File: src/rtl/shift_reg_univ.sv
// ---------------------------------------------------------------------------
// shift_reg_univ
//   Parametrised universal register: a WIDTH-bit bank of async-reset flops with
//   clock enable and eight operating modes (hold, load, logical/arithmetic
//   shift, rotate, clear). It also keeps a saturating count of shifts/rotates
//   since the last load, clear or reset.
//
// Ports
//   clk2      in   1      clock, rising-edge active
//   a_reset   in   1      asynchronous reset, active-high
//   en        in   1      clock enable; 0 = every register holds
//   mode      in   3      operation select (HOLD/LOAD/SHL/SHR/ROL/ROR/ASR/CLR)
//   d         in   WIDTH  parallel load data
//   sin_l     in   1      serial in at MSB end (SHR)
//   sin_r     in   1      serial in at LSB end (SHL)
//   q         out  WIDTH  register contents
//   sout_l    out  1      q[WIDTH-1]
//   sout_r    out  1      q[0]
//   zero      out  1      registered flag, 1 when q is all zeros
//   shift_cnt out  CNT_W  saturating shift/rotate count since LOAD/CLR/reset
// ---------------------------------------------------------------------------
module shift_reg_univ #(
    parameter int unsigned            WIDTH   = 8,
    parameter logic [WIDTH-1:0]       RST_VAL = '0,
    parameter int unsigned            CNT_W   = 4
) (
    input  logic             clk2,
    input  logic             a_reset,
    input  logic             en,
    input  logic [2:0]       mode,
    input  logic [WIDTH-1:0] d,
    input  logic             sin_l,
    input  logic             sin_r,
    output logic [WIDTH-1:0] q,
    output logic             sout_l,
    output logic             sout_r,
    output logic             zero,
    output logic [CNT_W-1:0] shift_cnt
);

    typedef enum logic [2:0] {
        M_HOLD = 3'b000,
        M_LOAD = 3'b001,
        M_SHL  = 3'b010,
        M_SHR  = 3'b011,
        M_ROL  = 3'b100,
        M_ROR  = 3'b101,
        M_ASR  = 3'b110,
        M_CLR  = 3'b111
    } mode_e;

    mode_e            mode_s;
    logic [WIDTH-1:0] q_q, q_d;
    logic [CNT_W-1:0] cnt_q, cnt_d;
    logic             zero_q;
    logic             is_shift;

    assign mode_s = mode_e'(mode);

    always_comb begin
        q_d      = q_q;
        is_shift = 1'b0;
        if (en) begin
            case (mode_s)
                M_HOLD: q_d = q_q;
                M_LOAD: q_d = d;
                M_SHL: begin
                    q_d      = {q_q[WIDTH-2:0], sin_r};
                    is_shift = 1'b1;
                end
                M_SHR: begin
                    q_d      = {sin_l, q_q[WIDTH-1:1]};
                    is_shift = 1'b1;
                end
                M_ROL: begin
                    q_d      = {q_q[WIDTH-2:0], q_q[WIDTH-1]};
                    is_shift = 1'b1;
                end
                M_ROR: begin
                    q_d      = {q_q[0], q_q[WIDTH-1:1]};
                    is_shift = 1'b1;
                end
                M_ASR: begin
                    q_d      = {q_q[WIDTH-1], q_q[WIDTH-1:1]};
                    is_shift = 1'b1;
                end
                M_CLR:   q_d = RST_VAL;
                default: q_d = q_q;
            endcase
        end
    end

    always_comb begin
        cnt_d = cnt_q;
        if (en) begin
            if (mode_s == M_LOAD || mode_s == M_CLR) begin
                cnt_d = '0;
            end else if (is_shift && cnt_q != '1) begin
                cnt_d = cnt_q + CNT_W'(1);
            end
        end
    end

    // zero is derived from the next-state value so it lands on the same edge
    // as q; with en=0 q_d equals q_q and the flag simply re-registers itself.
    always_ff @(posedge clk2 or posedge a_reset) begin
        if (a_reset) begin
            q_q    <= RST_VAL;
            cnt_q  <= '0;
            zero_q <= (RST_VAL == '0);
        end else begin
            q_q    <= q_d;
            cnt_q  <= cnt_d;
            zero_q <= (q_d == '0);
        end
    end

    assign q         = q_q;
    assign sout_l    = q_q[WIDTH-1];
    assign sout_r    = q_q[0];
    assign zero      = zero_q;
    assign shift_cnt = cnt_q;

endmodule

File: config.mk
export PLATFORM = ihp-sg13g2
export DESIGN_NAME = shift_reg_univ
export DESIGN_NICKNAME = d
export VERILOG_FILES = /design/src/rtl/shift_reg_univ.sv
export SDC_FILE = /design/constraint.sdc
export NUM_CORES = 1
export LEC_CHECK = 0
export BUFFER_PORTS_ARGS = -buffer_cell sg13g2_buf_2
export CAP_MARGIN = 20
export CORE_AREA = 18 18 81 84
export CTS_BUF_LIST = sg13g2_buf_16
export CTS_CLUSTER_DIAMETER = 200
export CTS_CLUSTER_SIZE = 7
export DETAILED_ROUTE_END_ITERATION = 10
export DIE_AREA = 0 0 99 102
export GPL_ROUTABILITY_DRIVEN = 0
export PLACE_DENSITY_LB_ADDON = 0.12
export SETUP_SLACK_MARGIN = 0.1
export SLEW_MARGIN = 10
export SYNTH_ARGS = -nofsm -noshare
export SYNTH_HDL_FRONTEND = slang
export SYNTH_SLANG_ARGS = --single-unit
File: constraint.sdc
create_clock -name clk2 -period 1.3 [get_ports clk2]
set_input_delay 0.325 -clock clk2 [delete_from_list [all_inputs] [get_ports clk2]]
set_output_delay 0.325 -clock clk2 [all_outputs]
set_load 0.05 [all_outputs]
# Yosys cells after proc, flatten, opt, wreduce, memory -nomap -nowiden
# Index checks and enable logic that the tools add are counted.
classes:
  n_eq_ne: 8
  n_reduce_logical: 7
  add_sub_neg: 1
  mux: 6
op_table:
  columns: ["op", "n"]
  rows:
  - ["8-bit one-hot mux with 8 select lines", 1]
  - ["3-bit equality test, second input constant", 4]
  - ["8-bit logical NOT", 1]
  - ["4-bit 2-to-1 mux", 2]
  - ["8-bit 2-to-1 mux", 1]
  - ["3-bit by 2-bit equality test with 1-bit output, second input constant", 2]
  - ["5-bit OR reduction", 1]
  - ["4-bit by 1-bit adder with 4-bit output, second input constant", 1]
  - ["4-bit inequality test, second input constant", 1]
  - ["3-bit by 1-bit equality test with 1-bit output, second input constant", 1]
  - ["3-bit logical NOT", 1]
  - ["1-bit 2-to-1 mux", 2]
  - ["2-bit AND reduction", 1]
  - ["2-bit nonzero test", 1]
  - ["1-bit logical AND", 1]
  - ["1-bit logical OR", 1]
word_totals:
  reg_bits: 13
  in_bits: 16

# Depth between registers and ports, before layout
# Gate-level depths: netlist of the first run.
logic_depth:
  depth_word: 7
  depth_mapped: 7

# Worst setup path before layout of the first run
# OpenSTA, ideal clock, no wires.
synth_path:
  path_type: "input to register"
  start: "input port mode[0]"
  end: "register zero_q (netlist: zero)"
  path_buffers: 2
  stages: 7
  path_slack_ns: 0.052
  setup_time_ns: 0.124
  t_arrival_ns: 1.124
  cell_sequence: "buf_2 -> buf_4 -> mux2_1 -> nand2_1 -> and4_1 -> a21oi_1 -> or4_1"
synth_between:
  elab_chain_cells: 4
synth_lines:
  columns: ["item", "line", "rtl"]
  rows:
  - ["start, declared", "30", "input logic [2:0] mode,"]
  - ["3-bit equality test, or another cell as far along", "64", "case (mode_s)"]
  - ["8-bit one-hot mux with 8 select lines (*)", "64", null]
  - ["8-bit 2-to-1 mux (*)", "63", "if (en) begin"]
  - ["8-bit logical NOT (*)", "114", "zero_q <= (q_d == '0);"]
  - ["end signal, assigned", "110", "zero_q <= (RST_VAL == '0);"]
  - ["end signal, assigned", "114", null]
  - ["end, declared", "55", "logic zero_q;"]
# Mark *: on every way between the ends. The rest lies on a longest branch, timed or not.
# A chain may end at the register's enable or synchronous reset.

# Worst setup path after layout of the first run
layout_path:
  start: "input port mode[1]"
  end: "register zero_q (netlist: zero)"
# The elaborated chain is that of the path after synthesis.

==> out/metrics.csv, run 1 <==
metric;value;unit
TritonCTS Buffers;3;
Design Area, Final;0.00235;mm²
Sequential cell area;637;µm²
CTS tree;built;
clock sinks;13;
Commonest cells post-synth;13 x dfrbpq_1, 10 x o21ai_1, 9 x a22oi_1, 9 x and2_1;
post-synth top area share;36.7;%
setup violators final;0;
port bufs;30;
post-synth top area cell;dfrbpq_1;
GR Util All Layers;5.57;%
max cap viols;0;
simple-gate share of the synthesized area;27.5;%
Hold WC Path Type;flop to flop;
sequential area share after synthesis;36.7;%
worst r2r dst;zero;
vias;994;
Fin. Hold Viols;0;
sequential share of power;43.3;%
clk_skew;0.000744;ns
vias in the first global route;995;
Fin Hold WS;0.297;ns
vias per cell;5.95;
relative slew slack;92.2;%
Nets;184;
Worst Max-Slew Pin Slew;0.196;ns
H-tree levels;1;
largest net degree at the start of global routing;9;
Residual DRC;0;
clock-pin slew on the worst setup and hold paths;0.02;ns
reg2reg setup slack;0.28;ns
Comb power frac;29.7;%
status;finished, final reports clean;
post-synthesis cell area;0.00174;mm²
Yosys Warn Count;1;
cell depth of the worst setup path;7;
n_taps;0;
f_max;874;MHz
layout cell share with drive strength beyond 1;28.7;%
Filler Cell Count;237;
post-layout util;58.6;%
clock power share;27.0;%
critical path launch point;mode[1];
syn_nets;137;
RSZ-0062 raised after global routing;false;
Worst-Skew Late Latency;0.12;ns
Internal;1.19;mW
drt initial violations;71;
critical path arrival;1.14;ns
static leakage;118;nW
worst r2r path cells;5;
post-synthesis xor/xnor area fraction;1.67;%
remaining global-route overflow;0;
TNS Setup;0;ns
Metal3 routed WL;1550;µm
Final min period;1.14;ns
top-count cell post-synth;dfrbpq_1;
Final WS setup;0.156;ns
Netlist cell types;30;
initial antenna violation count;0;
die height;102;µm
Seq cells post-synth;13;
die width;99;µm
max-fanout violation count;0;
WP buf/inv;2;
post-placement cell area;0.00212;mm²
Syn Area/Cell;14.4;µm²
number of diodes;0;
drt wl/cell;22.9;µm
critical path cell sequence;buf_4, buf_8, nor2b_2, a22oi_1, and4_1, a21oi_2, or4_1;
Starting Density;43.3;%
FP Rows;17;
largest family of logic cells by synthesized area;simple AND/OR/NAND/NOR gates;
post-synthesis compound-gate area fraction;19.5;%
critical path type;input port to flop;
launching point of the worst reg2reg path;q[0];
Top FF cell, synth;dfrbpq_1;
Net Switching;0.485;mW
CP max-delay cell;and4_1;
Final ANT Viol Nets;0;
worst slack, placed;-0.0119;ns
first-pass GRT wire length;6460;µm
Placed Cells;159;
Critical Path Sink Type;flop;
proportion of synthesized area in mux cells;7.32;%
CP Data Required Time;1.30;ns
hpwl dp;3080;µm
Max IR drop VDD;0.00604;V
Syn Inst Count;121;
Ports;31;
Core Box Area;0.00401;mm²
fin cells;167;
Metal2 WL;2140;µm
Design Power;1.68;mW
clock buffer depth;2;
die area;0.0101;mm²
Crit path max-delay family;simple AND/OR/NAND/NOR gates;
largest cells by area after synthesis;dfrbpq_1 37%, mux2_1 7.3%, a22oi_1 5.6%, o21ai_1 5.2%, and2_1 4.7%;
Tcrit/Tclk final;88.0;%
DRT Pass-1 Iters;4;
root buf cell;buf_16;
Worst Path Max Fanout;6;
Multi-input gate area;0.00101;mm²
Area Growth Syn to Fin;35.3;%
routed wl Metal4;141;µm
CP peak stage delay;0.18;ns
CP Capture Point;zero;
power per cell area;714;mW/mm²
Net Sw Frac;28.9;%
Setup crit start kind;input port;
Max Slew Vio Count;0;
WL final;3830;µm
## power by group through the flow
| stage | Combinational (mW) | Sequential, mW | Clock [mW] |
|---|---|---|---|
| global route | 0.536 | 0.743 | 0.475 |
| detailed placement | 0.486 | 0.732 | 0 |
| global placement | 0.478 | 0.734 | 0 |
| finish | 0.499 | 0.727 | 0.452 |
| floorplan | 0.219 | 0.839 | 0 |
| CTS | 0.487 | 0.729 | 0.459 |
## routing by layer
layer   share of wire (%)  track usage [%]  up-vias
Metal1                  -                -      528
Metal4                3.7            0.141        0
Metal5                  0                0        -
Metal2                 56             14.8      432
Metal3                 41             8.06       34
## worst register-to-register path, stage delays in order (launching register included)
cell and delay [ns]:
dfrbpq_1 0.21, mux2_1 0.13, a221oi_1 0.18, nor4_2 0.08, or3_1 0.15, or4_1 0.15
## how the worst min path moves through the flow
stage / endpoint / depth (start not counted) / startpoint
2_1_floorplan: shift_cnt[3] / 2 / shift_cnt[3]
5_1_grt: shift_cnt[3] / 2 / shift_cnt[3]
4_1_cts: shift_cnt[3] / 2 / shift_cnt[3]
6_report: shift_cnt[3] / 2 / shift_cnt[3]
3_5_place_dp: shift_cnt[3] / 2 / shift_cnt[3]
3_3_place_gp: shift_cnt[3] / 2 / shift_cnt[3]
## sequential cells by signal, summed over array words and instances (netlist names)
register	cells
q	8
shift_cnt	4
zero	1
## cell families after synthesis
family	Yosys count
AND/OR/NAND/NOR	51
AO/OA/AOI/OAI	33
buffers and inverters	15
flip-flops	13
multiplexers	7
XOR/XNOR	2
## cell type report
class                           count  area share [%]
Clock buffer                        3            5.79
Inverter                            7            1.62
Clock inverter                      1           0.232
Sequential cell                    13            27.1
Timing Repair Buffer               50            22.5
Multi-Input combinational cell     93            42.8
## timing repair
| item | 4_1_cts | 5_1_grt |
|---|---|---|
| setup buffers | 0 | 4 |
| gates resized for setup | 0 | 8 |
| setup endpoints to repair | 0 | 1 |
| hold buffers | 0 | 0 |
## cells in the final DEF (no fill, tap or decap), types with 3 or more instances in the layout
master	n
buf_8	6
buf_2	29
a21o_1	5
dfrbpq_1	13
buf_1	13
and2_1	9
buf_16	3
a22oi_1	9
nand2b_1	4
o21ai_1	10
inv_1	8
mux2_1	7
a21oi_1	6
nor2b_1	6
nor2_1	7
nand2_1	8
Power figures use the tool's default switching activity.
==> run 2, diff against run 1 <==
PLACE_DENSITY = 0.65   (was default)
PLACE_DENSITY_LB_ADDON = default   (was 0.12)
clock period = 1.4 ns   (was 1.3 ns; I/O delays follow)
==> run 2 against run 1 <==
  * Largest power group unchanged
  * Largest cell class unchanged
  * First-iteration DRC count is 42% higher
  * Worst hold slack better by 0.016 ns
  * Register-to-register slack better by 0.10 ns
  * Final cell count shrank 4.8%
  * Routed wire length is 2.1% lower
  * Total power fell by 8.7%
  * Non-clock buffer count down 8
  * Combinational power fell by 12%
  * Sequential power decreased by 6.7%
==> out/metrics.csv, run 2 (synthesis gave the netlist of run 1 again) <==
metric;value;unit
Worst Hold Path EP;shift_cnt[3];
Max IR drop VDD;0.00483;V
max cap viols;0;
worst slack, placed;0.0383;ns
number of diodes;0;
worst r2r path cells;5;
die height;102;µm
relative slew slack;91.4;%
Worst Max-Slew Pin Slew;0.216;ns
H-tree levels;1;
critical path arrival;1.21;ns
Design Power;1.53;mW
drt wl/cell;23.6;µm
remaining global-route overflow;0;
vias in the first global route;963;
n_taps;0;
first-pass GRT wire length;6110;µm
setup violators final;0;
die width;99;µm
drt initial violations;101;
min-delay src;shift_cnt[3];
GR Util All Layers;5.39;%
Tcrit/Tclk final;86.2;%
Critical Path Sink Type;flop;
die area;0.0101;mm²
sequential share of power;44.2;%
critical path cell sequence;buf_2, buf_2, nor2b_2, a22oi_1, and4_1, a21oi_1, or4_1;
Setup crit start kind;input port;
Ports;31;
Hold WC Path Type;flop to flop;
worst r2r dst;zero;
Net Switching;0.443;mW
Area Growth Syn to Fin;25.6;%
Worst-Skew Late Latency;0.12;ns
CP peak stage delay;0.18;ns
Final min period;1.21;ns
Internal;1.09;mW
layout cell share with drive strength beyond 1;27.7;%
FP Rows;17;
commonest non-fill, non-tap cell in the layout;buf_2;
critical path type;input port to flop;
status;finished, final reports clean;
vias;960;
clk_skew;0.00120;ns
Nets;176;
fin cells;159;
reg2reg setup slack;0.38;ns
clock buffer depth;2;
most frequent CP cell;buf_2;
Starting Density;43.3;%
DRT Pass-1 Iters;4;
Largest register FFs;8;
TNS Setup;0;ns
Fin. Hold Viols;0;
root buf cell;buf_16;
largest net degree at the start of global routing;9;
CTS tree;built;
power per cell area;703;mW/mm²
CP max-delay cell;or4_1;
launching point of the worst reg2reg path;q[7];
Net Sw Frac;28.9;%
Final ANT Viol Nets;0;
Core Box Area;0.00401;mm²
initial antenna violation count;0;
clock power share;27.3;%
max-fanout violation count;0;
Worst Path Max Fanout;6;
WL final;3750;µm
TritonCTS Buffers;3;
hpwl dp;3010;µm
clock sinks;13;
port bufs;30;
static leakage;125;nW
Max Slew Vio Count;0;
Comb power frac;28.5;%
RSZ-0062 raised after global routing;false;
WHS Path Cells;2;
f_max;829;MHz
CP Data Required Time;1.40;ns
clock-pin slew on the worst setup and hold paths;0.02;ns
most frequent cells in the layout;35 x buf_2, 13 x dfrbpq_1, 10 x o21ai_1;
Residual DRC;0;
vias per cell;6.04;
Final WS setup;0.194;ns
Placed Cells;153;
-- run 2: cell count changes in the layout (fill, tap and decap cells not counted) --
cell	change
a21oi_2	-2
buf_1	-8
nor4_1	+2
nor4_2	-2
buf_4	-1
buf_2	+6
buf_8	-5
a21oi_1	+2
-- run 2: worst max-delay path by stage --
stage | slack [ns] | cells after the start | start | to
after floorplan | 0.13 | 7 | mode[0] | zero
after global placement | 0.08 | 7 | mode[2] | zero
after detailed placement | 0.04 | 7 | mode[2] | zero
after CTS | 0.16 | 7 | mode[2] | zero
after global routing | 0.12 | 7 | mode[2] | zero
final | 0.19 | 7 | mode[1] | zero
-- run 2: stage by stage --
stage               instance area, µm²  hold slack, ns  util, %
global route                      2180           0.349     54.4
finish                            2180           0.313     54.4
CTS                               2160           0.318     53.9
floorplan                         1740           0.422        -
detailed placement                2020           0.311     50.4
global placement                  2020           0.290     50.4
-- run 2: cell type report --
cell class / count / area [µm²]
Fill cell: 245 / 1830
Sequential cell: 13 / 637
Clock inverter: 1 / 5.44
Multi-Input combinational cell: 93 / 973
Timing Repair Buffer: 42 / 392
Inverter: 7 / 38.1
Clock buffer: 3 / 136
-- run 2: critical path: cells and delay by family --
| family | cells | cell delay [ns] |
|---|---|---|
| buffers and inverters | 2 | 0.18 |
| AOI/OAI and AO/OA | 2 | 0.20 |
| and+or+nand+nor | 3 | 0.47 |
-- run 2: repair_timing --
item                                    4_1_cts  5_1_grt
resized for setup                             0        1
setup buffers                                 0        2
endpoints found under the setup margin        0        3
hold buffers                                  0        0
-- run 2: layer usage --
| metal | vias up | share of wire [%] | global-route usage (%) | routed length [µm] |
|---|---|---|---|---|
| Metal1 | 511 | - | - | - |
| Metal5 | - | 0 | 0 | 0 |
| Metal4 | 0 | 5.3 | 0.329 | 197 |
| Metal2 | 411 | 55 | 14.4 | 2060 |
| Metal3 | 38 | 40 | 7.54 | 1500 |
-- run 2: power by group through the flow --
stage | registers, mW | logic, mW | clock network, mW
2_1_floorplan | 0.779 | 0.201 | 0
3_3_place_gp | 0.680 | 0.429 | 0
3_5_place_dp | 0.684 | 0.434 | 0
4_1_cts | 0.681 | 0.437 | 0.423
5_1_grt | 0.695 | 0.468 | 0.440
6_report | 0.678 | 0.437 | 0.418
==> run 3, diff against run 2 <==
PLACE_DENSITY = 0.81   (was 0.65)
==> run 3 against run 2 <==
  * Global-route usage up 0.11 points
  * Clock power is essentially flat
  * Total power up 0.51%
  * Worst hold slack lost 0.0081 ns
  * First-iteration DRC count decreased by 6.9%
  * Critical path type unchanged
  * Largest cell class unchanged
==> out/metrics.csv, run 3 (synthesis gave the netlist of run 1 again) <==
metric;value;unit
Tcrit/Tclk final;88.1;%
Max IR drop VDD;0.00981;V
WL final;4030;µm
static leakage;125;nW
largest net degree at the start of global routing;9;
TNS Setup;0;ns
Hold WC Path Type;flop to flop;
Final ANT Viol Nets;0;
launching point of the worst reg2reg path;q[0];
clock sinks;13;
max-fanout violation count;0;
Design Power;1.54;mW
status;finished, final reports clean;
commonest non-fill, non-tap cell in the layout;buf_2;
Worst Max-Slew Pin Slew;0.197;ns
hpwl dp;3240;µm
Worst Path Max Fanout;8;
CTS hold repair buffers;0;
Worst-Skew Late Latency;0.12;ns
die width;99;µm
relative slew slack;92.1;%
WP buf/inv;2;
Ports;31;
Starting Density;43.3;%
layout cell share with drive strength beyond 1;25.0;%
port bufs;30;
max cap viols;0;
Setup crit start kind;input port;
CP Data Required Time;1.40;ns
die area;0.0101;mm²
Nets;181;
H-tree levels;1;
Max Slew Vio Count;0;
CP max-delay cell;or3_1;
die height;102;µm
routed wl Metal4;175;µm
remaining global-route overflow;0;
min-delay src;shift_cnt[3];
drt initial violations;94;
n_taps;0;
Final min period;1.23;ns
vias in the first global route;981;
number of diodes;0;
first-pass GRT wire length;6210;µm
power per cell area;697;mW/mm²
Filler Cell Count;237;
RSZ-0062 raised after global routing;false;
CP peak stage delay;0.16;ns
critical path launch point;mode[1];
initial antenna violation count;0;
FP Rows;17;
Metal3 routed WL;1710;µm
vias;1017;
Fin. Hold Viols;0;
Crit path max-delay family;simple AND/OR/NAND/NOR gates;
drt wl/cell;24.5;µm
TritonCTS Buffers;3;
Multi-input gate area;994;µm²
critical path cell sequence;buf_2, xor2_1, buf_1, nor3_1, nor4_2, or3_1, or4_1;
most frequent cells in the layout;32 x buf_2, 15 x buf_1, 13 x dfrbpq_1;
Core Box Area;0.00401;mm²
GR Util All Layers;5.51;%
DRT Pass-1 Iters;4;
f_max;811;MHz
Metal2 WL;2140;µm
Area Growth Syn to Fin;27.3;%
root buf cell;buf_16;
Residual DRC;0;
CTS tree;built;
Largest register FFs;8;
critical path type;input port to flop;
Sequential cell area;637;µm²
clock buffer depth;2;
setup violators final;0;
clock-pin slew on the worst setup and hold paths;0.02;ns
critical path arrival;1.23;ns
clk_skew;0.000965;ns
vias per cell;6.20;
Critical Path Sink Type;flop;
## run 3: cell count changes in the layout (fill, tap and decap cells not counted)
cell	delta
buf_8	-1
buf_2	-3
buf_4	-1
nor4_2	+2
buf_1	+10
nor4_1	-2
## run 3: tightest hold or removal path, stage by stage, from the launching register on
cell	delay (ns)
dfrbpq_1	0.19
inv_1	0.04
a21oi_1	0.05
## run 3: path summary, 6_finish.rpt
path,slack (ns),endpoint,depth (start not counted)
worst max-delay path,0.17,zero,7
worst min register to register,0.31,shift_cnt[3],2
max in group asynchronous,0.66,q[4],3
min in group asynchronous,0.53,zero,2
worst max register to register,0.33,zero,5
worst min-delay path,0.31,shift_cnt[3],2
## run 3: layer usage
metal	track usage (%)	part of all wire [%]
Metal2	14.9	53
Metal4	0	4.3
Metal3	7.84	42
Metal5	0	0.17
## run 3: power by group
| part | switching [mW] | total (mW) | internal (mW) |
|---|---|---|---|
| clock | 0.105 | 0.419 | 0.314 |
| sequential | 0.0707 | 0.680 | 0.609 |
| combinational | 0.276 | 0.441 | 0.166 |
## run 3: layout make-up
cell class / instances / share of cell area [%]
multi-input cells: 93 / 45.0
flip-flops and latches: 13 / 28.8
repair buffers: 47 / 18.1
clock buffers: 3 / 6.16
inverters: 7 / 1.72
clock inverters: 1 / 0.246
## run 3: what timing repair did
action	in CTS	in global routing
setup buffers	0	2
gates resized for setup	0	2
endpoints found under the setup margin	0	1
## run 3: per-stage QoR
stage               instances  area [µm²]  setup WS, ns  utilization [%]  hold WS, ns
global placement          158        2030        0.0716             50.7        0.294
detailed placement        158        2030        0.0130             50.7        0.299
floorplan                 121        1740         0.127                -        0.422
global route              164        2210        0.0852             55.1        0.339
finish                    164        2210         0.167             55.1        0.305
CTS                       162        2170         0.174             54.2        0.308
